$ cat src/rtl/unified_mem_arbiter_pkg.sv
// Shared types and constants for the unified instruction/data memory arbiter.
package unified_mem_arbiter_pkg;

  typedef enum logic [1:0] {
    ST_IDLE    = 2'd0,
    ST_BUSY_IF = 2'd1,
    ST_BUSY_DM = 2'd2
  } arb_state_e;

  localparam logic OWNER_IF = 1'b0;
  localparam logic OWNER_DM = 1'b1;

  // Core-side MemWidth codes; fetches always use the word code.
  localparam logic [1:0] MEM_WIDTH_BYTE = 2'd0;
  localparam logic [1:0] MEM_WIDTH_HALF = 2'd1;
  localparam logic [1:0] MEM_WIDTH_WORD = 2'd2;

endpackage

$ cat src/rtl/unified_mem_arbiter_mem_wait_timer.sv
// Counts consecutive memory-wait cycles and flags the cycle that reaches TIMEOUT_CYC.
module unified_mem_arbiter_mem_wait_timer #(
  parameter int TIMEOUT_CYC = 64
) (
  input  logic clk,
  input  logic reset,
  input  logic clear,
  input  logic count_en,
  output logic expire
);

  localparam int CNT_W = $clog2(TIMEOUT_CYC + 1);
  localparam logic [CNT_W-1:0] LAST_CNT = CNT_W'(TIMEOUT_CYC - 1);

  logic [CNT_W-1:0] cnt_r;

  // Wait-cycle counter; clear has priority over counting.
  always_ff @(posedge clk or negedge reset) begin
    if (!reset) begin
      cnt_r <= {CNT_W{1'b0}};
    end else if (clear) begin
      cnt_r <= {CNT_W{1'b0}};
    end else if (count_en) begin
      cnt_r <= cnt_r + CNT_W'(1);
    end else begin
      cnt_r <= cnt_r;
    end
  end

  // Expires on the TIMEOUT_CYC-th waiting cycle, so the abort replaces that cycle's ack.
  assign expire = count_en && (cnt_r == LAST_CNT);

endmodule

$ cat src/rtl/unified_mem_arbiter.sv
// Shares one single-ported memory between instruction fetch (IF) and data access (DM).
// Optional fetch starvation guard is enabled by defining ARB_STARVE_GUARD_EN.
module unified_mem_arbiter #(
  parameter int ADDR_W      = 32,
  parameter int DATA_W      = 32,
  parameter int TIMEOUT_CYC = 64
`ifdef ARB_STARVE_GUARD_EN
  ,
  parameter int STARVE_LIMIT = 4
`endif
) (
  input  logic              clk,
  input  logic              reset,
  input  logic              if_req_valid,
  input  logic [ADDR_W-1:0] if_req_addr,
  output logic              if_req_ready,
  output logic              if_rsp_valid,
  output logic [DATA_W-1:0] if_rsp_data,
  input  logic              dm_req_valid,
  input  logic              dm_req_we,
  input  logic [1:0]        dm_req_width,
  input  logic [ADDR_W-1:0] dm_req_addr,
  input  logic [DATA_W-1:0] dm_req_wdata,
  output logic              dm_req_ready,
  output logic              dm_rsp_valid,
  output logic [DATA_W-1:0] dm_rsp_rdata,
  output logic              rsp_err,
  output logic              mem_req_valid,
  output logic              mem_req_we,
  output logic [1:0]        mem_req_width,
  output logic [ADDR_W-1:0] mem_req_addr,
  output logic [DATA_W-1:0] mem_req_wdata,
  input  logic              mem_ack,
  input  logic [DATA_W-1:0] mem_rdata,
  output logic              owner
);

  import unified_mem_arbiter_pkg::*;

  arb_state_e        state_r;
  logic              run_r;
  logic              owner_r;
  logic              mem_req_valid_r;
  logic              mem_req_we_r;
  logic [1:0]        mem_req_width_r;
  logic [ADDR_W-1:0] mem_req_addr_r;
  logic [DATA_W-1:0] mem_req_wdata_r;
  logic              if_rsp_valid_r;
  logic [DATA_W-1:0] if_rsp_data_r;
  logic              dm_rsp_valid_r;
  logic [DATA_W-1:0] dm_rsp_rdata_r;
  logic              rsp_err_r;

  logic busy_s;
  logic count_s;
  logic timer_clear_s;
  logic expire_s;
  logic done_s;
  logic arb_en_s;
  logic if_win_s;
  logic dm_win_s;
  logic force_if_s;

  assign busy_s        = (state_r != ST_IDLE);
  assign count_s       = busy_s && !mem_ack;
  assign timer_clear_s = !count_s || expire_s;
  assign done_s        = busy_s && (mem_ack || expire_s);
  // run_r keeps both ready outputs low while reset is asserted and for the release cycle.
  assign arb_en_s      = run_r && (!busy_s || done_s);

  unified_mem_arbiter_mem_wait_timer #(
    .TIMEOUT_CYC(TIMEOUT_CYC)
  ) u_mem_wait_timer (
    .clk     (clk),
    .reset   (reset),
    .clear   (timer_clear_s),
    .count_en(count_s),
    .expire  (expire_s)
  );

`ifdef ARB_STARVE_GUARD_EN
  localparam int STARVE_W = $clog2(STARVE_LIMIT + 1);
  localparam logic [STARVE_W-1:0] STARVE_MAX = STARVE_W'(STARVE_LIMIT);

  logic [STARVE_W-1:0] starve_cnt_r;

  // Counts DM grants taken while a fetch was waiting; any fetch grant clears it.
  always_ff @(posedge clk or negedge reset) begin
    if (!reset) begin
      starve_cnt_r <= {STARVE_W{1'b0}};
    end else if (if_win_s) begin
      starve_cnt_r <= {STARVE_W{1'b0}};
    end else if (dm_win_s && if_req_valid && (starve_cnt_r != STARVE_MAX)) begin
      starve_cnt_r <= starve_cnt_r + STARVE_W'(1);
    end else begin
      starve_cnt_r <= starve_cnt_r;
    end
  end

  assign force_if_s = (starve_cnt_r == STARVE_MAX);
`else
  assign force_if_s = 1'b0;
`endif

  // Priority select: DM wins unless the starvation guard forces a waiting fetch through.
  always_comb begin
    if_win_s = 1'b0;
    dm_win_s = 1'b0;
    if (!arb_en_s) begin
      if_win_s = 1'b0;
      dm_win_s = 1'b0;
    end else if (if_req_valid && (force_if_s || !dm_req_valid)) begin
      if_win_s = 1'b1;
    end else if (dm_req_valid) begin
      dm_win_s = 1'b1;
    end else begin
      if_win_s = 1'b0;
      dm_win_s = 1'b0;
    end
  end

  // Arbiter FSM with registered memory request and response outputs.
  always_ff @(posedge clk or negedge reset) begin
    if (!reset) begin
      state_r         <= ST_IDLE;
      run_r           <= 1'b0;
      owner_r         <= OWNER_IF;
      mem_req_valid_r <= 1'b0;
      mem_req_we_r    <= 1'b0;
      mem_req_width_r <= 2'b00;
      mem_req_addr_r  <= {ADDR_W{1'b0}};
      mem_req_wdata_r <= {DATA_W{1'b0}};
      if_rsp_valid_r  <= 1'b0;
      if_rsp_data_r   <= {DATA_W{1'b0}};
      dm_rsp_valid_r  <= 1'b0;
      dm_rsp_rdata_r  <= {DATA_W{1'b0}};
      rsp_err_r       <= 1'b0;
    end else begin
      run_r          <= 1'b1;
      if_rsp_valid_r <= 1'b0;
      dm_rsp_valid_r <= 1'b0;
      rsp_err_r      <= 1'b0;

      if (done_s) begin
        rsp_err_r <= expire_s;
        if (state_r == ST_BUSY_IF) begin
          if_rsp_valid_r <= 1'b1;
          if_rsp_data_r  <= expire_s ? {DATA_W{1'b0}} : mem_rdata;
        end else begin
          dm_rsp_valid_r <= 1'b1;
          dm_rsp_rdata_r <= (expire_s || mem_req_we_r) ? {DATA_W{1'b0}} : mem_rdata;
        end
      end

      if (dm_win_s) begin
        state_r         <= ST_BUSY_DM;
        owner_r         <= OWNER_DM;
        mem_req_valid_r <= 1'b1;
        mem_req_we_r    <= dm_req_we;
        mem_req_width_r <= dm_req_width;
        mem_req_addr_r  <= dm_req_addr;
        mem_req_wdata_r <= dm_req_wdata;
      end else if (if_win_s) begin
        state_r         <= ST_BUSY_IF;
        owner_r         <= OWNER_IF;
        mem_req_valid_r <= 1'b1;
        mem_req_we_r    <= 1'b0;
        mem_req_width_r <= MEM_WIDTH_WORD;
        mem_req_addr_r  <= if_req_addr;
        mem_req_wdata_r <= {DATA_W{1'b0}};
      end else if (done_s) begin
        state_r         <= ST_IDLE;
        mem_req_valid_r <= 1'b0;
      end else begin
        state_r         <= state_r;
        mem_req_valid_r <= mem_req_valid_r;
      end
    end
  end

  assign if_req_ready  = if_win_s;
  assign dm_req_ready  = dm_win_s;
  assign if_rsp_valid  = if_rsp_valid_r;
  assign if_rsp_data   = if_rsp_data_r;
  assign dm_rsp_valid  = dm_rsp_valid_r;
  assign dm_rsp_rdata  = dm_rsp_rdata_r;
  assign rsp_err       = rsp_err_r;
  assign mem_req_valid = mem_req_valid_r;
  assign mem_req_we    = mem_req_we_r;
  assign mem_req_width = mem_req_width_r;
  assign mem_req_addr  = mem_req_addr_r;
  assign mem_req_wdata = mem_req_wdata_r;
  assign owner         = owner_r;

endmodule

$ cat config.mk
export PLATFORM = ihp-sg13g2
export DESIGN_NAME = unified_mem_arbiter
export DESIGN_NICKNAME = d
export VERILOG_FILES = /design/src/rtl/unified_mem_arbiter_pkg.sv /design/src/rtl/unified_mem_arbiter_mem_wait_timer.sv /design/src/rtl/unified_mem_arbiter.sv
export SDC_FILE = /design/constraint.sdc
export NUM_CORES = 1
export LEC_CHECK = 0
export CAP_MARGIN = 20
export CORE_ASPECT_RATIO = 0.7
export CORE_UTILIZATION = 35
export CTS_BUF_LIST = sg13g2_buf_2
export DETAILED_ROUTE_END_ITERATION = 10
export DONT_BUFFER_PORTS = 1
export PLACE_DENSITY = 0.52
export SYNTH_ARGS = -nofsm -noshare
export SYNTH_HDL_FRONTEND = slang
export SYNTH_SLANG_ARGS = --single-unit
$ cat constraint.sdc
create_clock -name clk -period 2.4 [get_ports clk]
set_input_delay 0.36 -clock clk [delete_from_list [all_inputs] [get_ports clk]]
set_output_delay 0.36 -clock clk [all_outputs]
set_load 0.005 [all_outputs]
==> results.md, run 1 <==
- Reg2Reg Setup Slack: 520 ps
- Clock Skews: 20.5 ps
- Synth Area per Inst: 18.0 um^2
- Height of the die: 187 um
- Ant diodes: 0
- Via count: 5074
- # IOs: 274
- Failing checks: fanout limit
- Cells after DPL: 642
- Core ar.: 31900 um^2
- First-pass GRT wire length: 39200 um
- Data arrival, critical path: 1620 ps
- Die W: 252 um
- Final Hold Fails: 0
- Post-synthesis net count: 776
- Net Sw Frac: 20.5%
- Fill cells: 1931
- CTS tree: done
- Switching power total: 1.18 mW
- Period minus WS final: 1980 ps
- GRT Util Overall: 7.40%
- Area leader, netlist: dfrbpq_1
- WL per Instance: 35.9 um
- CP max stage delay: 290 ps
- Tap cells: 0
- Post-synth cell types: 27
- Final WL: 27800 um
- Worst VDD drop: 4760 uV
- Reg power frac: 73.3%
- Fin crit share: 82.5%
- Worst-Skew Late Latency: 440 ps
- Share of cells above drive strength 1: 6.96%
- DRC viols: 0
- Pwr Density: 448 nW/um^2
- Yosys top cell area share: 62.0%
- Mapped Area: 11500 um^2
- Crit path max fanout: 7
- Worst path cell trace: nand4_1 > or3_1 > a21oi_2 > and2_1
- Routed vias/inst: 6.54
- Pins over their fanout limit: 1
- Iter 0 DRT Violations: 244
- Total Die Area: 47100 um^2
- Pint: 4.59 mW
- Post-detail-place hpwl: 20400 um
- Max-Cap Viols: 0
- Outcome: finished with violations
- Clk sink count: 146
- Starting Density: 36.2%
- Largest family of logic cells by synthesized area: simple AND/OR/NAND/NOR gates
- Slew Viols, Final: 0
- R2r startpoint: u_mem_wait_timer.cnt_r[0]$_DFF_PN0_
- Crit-path slowest cell: nand4_1
- RSZ-0062 raised after global routing: no
- Mux share of post-synthesis cell area: 0%
- Worst-Margin Slew: 480 ps
- Worst Hold Class: input port to async pin
- GR Overflow Total: 0
- Root Driver: buf_2
- TritonCTS buffer count: 49
- Crit end category: output port
- Post-synthesis simple-gate area fraction: 16.6%
- PostCTS Resize Cnt: 0
- Worst path bufs/invs: 0
- IO buf count: 0
- Fin nets: 900
- Data required, critical path: 2040 ps
- Xor-xnor portion of the synthesized cell area: 0.629%
- Post-Layout Cell Count: 776
- Clock power share: 18.1%
- YS warnings: 1
- Combinational Power Share: 8.6%
- Pleak: 1260 nW
- Worst reg-to-reg path cell count: 8
- Max Fclk: 505 MHz
- Synth area leaders: dfrbpq_1 62%, nand2_1 6.6%, a22oi_1 6.1%
- Clock slew at reported path FFs: 60 ps
- Setup TNS: 0 ps
- Power Total: 5.77 mW
- Count of final setup violators: 0
- Cells after synthesis: 640
- Seq. cell area: 7150 um^2
- Num rows: 39
- Largest net degree at the start of global routing: 147
- Register area share after synthesis: 62.0%
- Initial antenna violation count: 0
- Final GP Congestion: 0.595
- Footprint of the multi-input gates: 3110 um^2
- Vias in the first global route: 4971
- Antenna-violating nets left: 0
- CTS Buffer Depth: 3
- Yosys reg bits: 146
- Max-slew headroom: 80.9%
- Startpoint types: flip-flop
- RR Endpoint: mem_req_addr[7]$_DFFE_PN0P_
- Compound-Gate Fraction of Synth Area: 9.76%
- Crit Path Category: flip-flop to output port
- H-tree lvl count: 5
- Syn-to-layout area delta: 11.7%
- Hold WS: 43.7 ps
- Family of cells with the greatest summed delay on the critical path: simple AND/OR/NAND/NOR gates
- Detailed-router iteration count before antenna repair: 4
==> cell families after synthesis <==
group                     after synthesis
AOI/OAI and AO/OA                     109
DFF                                   146
and+or+nand+nor                       225
other                                   1
xor gates and xnor gates                5
buffers and inverters                 154
==> registers in the layout, summed over array words and instances, names as in the netlist, 2 cells and up <==
signal / count
dm_rsp_rdata: 32
mem_req_addr: 32
state_r: 2
mem_req_wdata: 32
mem_req_width: 2
if_rsp_data: 32
u_mem_wait_timer.cnt_r: 7
==> cell type report <==
class | instances | area share [%]
multi-input combinational | 339 | 24.1
tie | 1 | 0.0563
timing repair buffer | 123 | 11.9
clock buffer | 49 | 3.45
clock inverter | 14 | 0.591
inverter | 104 | 4.39
sequential | 146 | 55.5
==> worst max-delay path by stage <==
stage / to / slack, ps / start / depth (start not counted)
4_1_cts: if_req_ready / 380 / u_mem_wait_timer.cnt_r[0]$_DFF_PN0_ / 4
3_3_place_gp: mem_req_addr[5]$_DFFE_PN0P_ / 700 / u_mem_wait_timer.cnt_r[0]$_DFF_PN0_ / 8
6_report: if_req_ready / 420 / u_mem_wait_timer.cnt_r[0]$_DFF_PN0_ / 4
2_1_floorplan: if_req_ready / 1010 / u_mem_wait_timer.cnt_r[0]$_DFF_PN0_ / 6
5_1_grt: if_req_ready / 260 / u_mem_wait_timer.cnt_r[0]$_DFF_PN0_ / 4
3_5_place_dp: mem_req_addr[9]$_DFFE_PN0P_ / 560 / u_mem_wait_timer.cnt_r[0]$_DFF_PN0_ / 8
==> stage by stage <==
step	setup WS (ps)	util, %	cell area, um^2
after floorplan	1010	-	11500
after global placement	701	35.1	11200
after detailed placement	560	35.1	11200
after CTS	384	37.9	12100
after global routing	258	40.4	12900
final	421	40.4	12900
==> layout by cell type (no fill, tap or decap), types with 3 or more instances in the layout <==
cell / instances
a21o_1: 3
a22oi_1: 65
buf_1: 52
buf_2: 49
dfrbpq_1: 146
dlygate4sd3_1: 71
inv_1: 118
nand2_1: 105
nand3_1: 65
nand4_1: 33
nor2_1: 12
o21ai_1: 38
xnor2_1: 3
==> power by group through the flow <==
stage	sequential [mW]	combinational (mW)	clock, mW
3_5_place_dp	4.29	0.417	0
4_1_cts	4.24	0.439	1.07
2_1_floorplan	4.14	0.376	0
5_1_grt	4.27	0.562	1.19
6_report	4.23	0.498	1.04
3_3_place_gp	4.29	0.392	0
==> routing by layer <==
layer | GRT usage, % | wire length [um] | up-vias
Metal1 | - | - | 2491
Metal2 | 17.2 | 14300 | 2503
Metal3 | 12.9 | 13200 | 80
Metal4 | 0 | 335 | 0
Metal5 | 0 | 0 | -
==> Yosys cell counts <==
cell and number:
or2_1 1, nand2b_2 1, nor3_2 1, buf_4 6, a21oi_2 2, buf_8 10
nor2_1 12, nand2_1 105, nor2b_1 2, a21oi_1 1, a22oi_1 65, nand3_1 65
nand4_1 33, tiehi 1, and2_1 2, o21ai_1 38, and3_1 1, nor2_2 1
xor2_1 2, inv_1 104, a21o_1 3, dfrbpq_1 146, xnor2_1 3, buf_1 19
buf_16 3, or3_1 1, buf_2 12
==> repair_timing <==
action / 4_1_cts / 5_1_grt
hold buffers: 22 / 49
hold endpoints to repair: 23 / 77
setup buffers: 0 / 0
No activity file was read; power rests on OpenSTA's default activity.
==> inputs of run 2 (changes only) <==
PLACE_DENSITY = 0.54   (was 0.52)
clock period = 1.8 ns   (was 2.4 ns; I/O delays follow)
==> results.md, run 2 (same netlist as run 1, synthesis figures left out) <==
- RSZ-0062 raised after global routing: yes
- Die W: 252 um
- Tap cells: 0
- Startpoint types: flip-flop
- Pleak: 1180 nW
- Final WL: 30300 um
- Worst-Skew Late Latency: 420 ps
- Crit end category: flip-flop
- Total Die Area: 47100 um^2
- Largest net degree at the start of global routing: 125
- Final GP Congestion: 0.610
- Fin nets: 1007
- CTS Buffer Depth: 3
- TritonCTS buffer count: 49
- Pwr Density: 539 nW/um^2
- Commonest non-fill, non-tap cell in the layout: dlygate4sd3_1
- IO buf count: 0
- Period minus WS final: 1650 ps
- Num rows: 39
- Fin crit share: 91.6%
- DRC viols: 0
- Final Hold Fails: 6
- Core ar.: 31900 um^2
- Via count: 5519
- Commonest non-fill, non-tap cells in the layout: 150 x dlygate4sd3_1, 142 x dfrbpq_1, 118 x inv_1, 105 x nand2_1
- First-pass GRT wire length: 43600 um
- Slew Viols, Final: 0
- CTS tree: done
- Crit Path Category: flip-flop to flip-flop
- H-tree lvl count: 5
- RR Endpoint: mem_req_addr[19]$_DFFE_PN0P_
- Starting Density: 36.2%
- Reg2Reg Setup Slack: 150 ps
- Iter 0 DRT Violations: 265
- Clock Skews: 13.9 ps
- Hold WS: -7.12 ps
- Clock slew at reported path FFs: 70 ps
- Syn-to-layout area delta: 26.3%
- Root Driver: buf_2
- Worst-Margin Slew: 505 ps
- Detailed-router iteration count before antenna repair: 4
- Crit path max fanout: 6
- Failing checks: hold timing, fanout limit
- Max-slew headroom: 79.9%
- Design Area, Final: 14600 um^2
- Post-detail-place hpwl: 20500 um
- Max Fclk: 606 MHz
- # IOs: 274
- WL per Instance: 34.3 um
- Routed vias/inst: 6.25
- GR Overflow Total: 0
- Initial antenna violation count: 0
- Data arrival, critical path: 1960 ps
- Worst reg-to-reg path cell count: 9
- Data required, critical path: 2110 ps
- Share of cells above drive strength 1: 8.38%
- Setup TNS: 0 ps
- Placement Cell Area: 11400 um^2
- Worst VDD drop: 6290 uV
- Pins over their fanout limit: 3
- GRT Util Overall: 8.17%
- Clk sink count: 146
- Antenna-violating nets left: 0
- Ant diodes: 0
- Vias in the first global route: 5574
- Worst Hold Class: input port to async pin
- Max-Cap Viols: 0
- R2r startpoint: u_mem_wait_timer.cnt_r[0]$_DFF_PN0_
- Outcome: finished with violations
- Count of final setup violators: 0
- Height of the die: 187 um
## run 2: worst max-delay path by stage
| stage | from | to | slack [ps] | depth (start not counted) |
|---|---|---|---|---|
| 2_1_floorplan | u_mem_wait_timer.cnt_r[0]$_DFF_PN0_ | if_req_ready | 500 | 6 |
| 3_3_place_gp | u_mem_wait_timer.cnt_r[0]$_DFF_PN0_ | mem_req_wdata[28]$_DFFE_PN0P_ | 230 | 7 |
| 3_5_place_dp | u_mem_wait_timer.cnt_r[0]$_DFF_PN0_ | mem_req_wdata[24]$_DFFE_PN0P_ | 160 | 7 |
| 4_1_cts | u_mem_wait_timer.cnt_r[1]$_DFF_PN0_ | dm_req_ready | 6 | 5 |
| 5_1_grt | u_mem_wait_timer.cnt_r[0]$_DFF_PN0_ | if_req_ready | -20 | 5 |
| 6_report | u_mem_wait_timer.cnt_r[0]$_DFF_PN0_ | mem_req_addr[19]$_DFFE_PN0P_ | 150 | 9 |
## run 2: critical path, stage by stage (launching register included)
cell	delay (ps)
dfrbpq_2	210
nand4_1	150
or3_1	240
a21oi_2	120
buf_8	100
buf_1	80
buf_1	120
nand3_1	110
nand4_1	60
dlygate4sd3_1	370
## run 2: stage by stage
stage | setup slack (ps) | total power [mW] | utilization, % | instances
5_1_grt | -20.5 | 8.22 | 45.7 | 883
2_1_floorplan | 502 | 6.02 | - | 640
4_1_cts | 6.37 | 7.86 | 44.7 | 860
3_3_place_gp | 235 | 6.27 | 35.7 | 651
6_report | 151 | 7.86 | 45.7 | 883
3_5_place_dp | 159 | 6.30 | 35.7 | 651
## run 2: routing by layer
| metal | global-route usage, % | up-vias | wire (um) |
|---|---|---|---|
| Metal2 | 19.8 | 2647 | 15500 |
| Metal4 | 0.326 | 5 | 1050 |
| Metal1 | - | 2703 | - |
| Metal3 | 13.4 | 164 | 13700 |
| Metal5 | 0 | - | 63 |
## run 2: timing repair
action / in CTS / in global routing
resized for setup: 2 / 15
endpoints found under the hold margin: 154 / 29
endpoints found under the setup margin: 2 / 12
pin swaps: 2 / 4
hold buffers: 144 / 6
setup buffers: 2 / 13
## run 2: cell type report
type	count	area (um^2)
Multi-Input combinational cell	339	3110
Sequential cell	146	7160
Tie cell	1	7.26
Timing Repair Buffer	230	3210
Fill cell	1839	17300
Inverter	104	566
Clock buffer	49	445
Clock inverter	14	76.2
## run 2: power breakdown
group	switching [mW]	internal (mW)	total, mW
sequential	0.412	5.23	5.65
combinational	0.382	0.468	0.850
clock	0.808	0.559	1.37
==> inputs of run 3 (changes only) <==
CORE_MARGIN = 17   (was unset)
==> results.md, run 3 (same netlist as run 1, synthesis figures left out) <==
- GR Overflow Total: 0
- Post-detail-place hpwl: 20600 um
- Iter 0 DRT Violations: 253
- Data arrival, critical path: 2000 ps
- Startpoint types: flip-flop
- WL per Instance: 34.5 um
- Num rows: 39
- Largest net degree at the start of global routing: 147
- Ant diodes: 0
- Pwr Density: 551 nW/um^2
- Wire length on Metal4: 810 um
- Max Fclk: 595 MHz
- Hold WS: -25.6 ps
- Core ar.: 31900 um^2
- Starting Density: 36.2%
- Worst VDD drop: 4820 uV
- Failing checks: hold timing, fanout limit
- Period minus WS final: 1680 ps
- DRC viols: 0
- DRT Metal2 WL: 15500 um
- Share of cells above drive strength 1: 7.68%
- Vias in the first global route: 5617
- Pleak: 1200 nW
- Syn-to-layout area delta: 23.1%
- Data required, critical path: 2110 ps
- Power Total: 7.83 mW
- Die W: 251 um
- Worst Hold Class: input port to async pin
- Commonest non-fill, non-tap cell in the layout: dlygate4sd3_1
- Pins over their fanout limit: 2
- H-tree lvl count: 5
- Clk sink count: 146
- Clock Skews: 12.1 ps
- Final WL: 29600 um
- CTS Buffer Depth: 3
- Final GP Congestion: 0.602
- Initial antenna violation count: 0
- Detailed-router iteration count before antenna repair: 4
- Outcome: finished with violations
- Worst-Margin Slew: 523 ps
- Commonest non-fill, non-tap cells in the layout: 144 x dlygate4sd3_1, 143 x dfrbpq_1, 118 x inv_1, 105 x nand2_1
- IO buf count: 0
- Final Hold Fails: 11
- Post-layout util: 44.5%
- WL Metal3: 13300 um
- Antenna-violating nets left: 0
- Clock slew at reported path FFs: 70 ps
- Crit end category: flip-flop
- Fin nets: 983
- CTS tree: done
- Crit path max fanout: 6
- Max-Cap Viols: 0
- Crit Path Category: flip-flop to flip-flop
- # IOs: 274
- Fin crit share: 93.4%
- Routed vias/inst: 6.42
- Tap cells: 0
- Slew Viols, Final: 0
- First-pass GRT wire length: 42900 um
- Count of final setup violators: 0
- Root Driver: buf_2
- Worst-Skew Late Latency: 430 ps
- Via count: 5512
- Total Die Area: 46700 um^2
- GRT Util Overall: 8.08%
- Height of the die: 186 um
- TritonCTS buffer count: 49
- Max-slew headroom: 79.1%
## run 3: cell types whose count changed in the layout (fill, tap and decap cells not counted)
cell           before  now
dfrbpq_2            4    3
buf_1              65   53
buf_16              2    0
buf_8               5    2
and2_2              1    0
dfrbpq_1          142  143
buf_4               2    0
and2_1              1    2
buf_2              55   56
dlygate4sd3_1     150  144
## run 3: area by class of cell
class                      count  area (um^2)
clock inverter                14         76.2
clock buffer                  49          445
timing repair buffer         206         2850
fill                        1874        17700
tie                            1         7.26
multi-input combinational    339         3110
sequential                   146         7160
inverter                     104          566
## run 3: final timing paths
check	startpoint	to	slack, ps	depth (start not counted)
worst min register to register	u_mem_wait_timer.cnt_r[0]$_DFF_PN0_	u_mem_wait_timer.cnt_r[0]$_DFF_PN0_	290	1
worst min-delay path	reset	mem_req_addr[25]$_DFFE_PN0P_	-30	0
max in group asynchronous	reset	mem_req_addr[19]$_DFFE_PN0P_	1360	1
worst max register to register	u_mem_wait_timer.cnt_r[1]$_DFF_PN0_	mem_req_addr[12]$_DFFE_PN0P_	120	9
worst max-delay path	u_mem_wait_timer.cnt_r[1]$_DFF_PN0_	mem_req_addr[12]$_DFFE_PN0P_	120	9
min in group clk	if_req_addr[23]	mem_req_addr[23]$_DFFE_PN0P_	50	2
## run 3: timing repair
item / 4_1_cts / 5_1_grt
pin swaps: 0 / 3
endpoints found under the hold margin: 131 / 22
gates cloned: 0 / 0
setup endpoints to repair: 2 / 12
gates resized for setup: 1 / 7
hold buffers: 131 / 13
setup buffers: 2 / 2
## run 3: worst max-delay path: stages, from the launching register on
cell and delay (ps):
dfrbpq_2 210, nand4_1 140, buf_1 130, nor3_2 110, o21ai_1 130, buf_1 150
buf_2 130, nand2_1 50, nand4_1 100, dlygate4sd3_1 420
## run 3: stage by stage
stage,setup WS [ps],std cells,TNS (ps),area (um^2)
5_1_grt,-9.23,859,-9.23,14200
3_5_place_dp,206,648,0,11300
4_1_cts,25.2,844,0,14000
6_report,119,859,0,14200
3_3_place_gp,314,648,0,11300
2_1_floorplan,502,640,0,11500
## run 3: layer usage
layer	global-route usage [%]	vias to the layer above	part of all wire, %
Metal3	13.3	146	45
Metal2	19.4	2701	52
Metal1	-	2663	-
Metal5	0	-	0.010
Metal4	0.226	2	2.7
## run 3: report_power, final
group	total, mW	internal (mW)	switching (mW)
sequential	5.64	5.23	0.408
combinational	0.808	0.434	0.374
clock	1.38	0.559	0.816
total	7.83	6.23	1.60
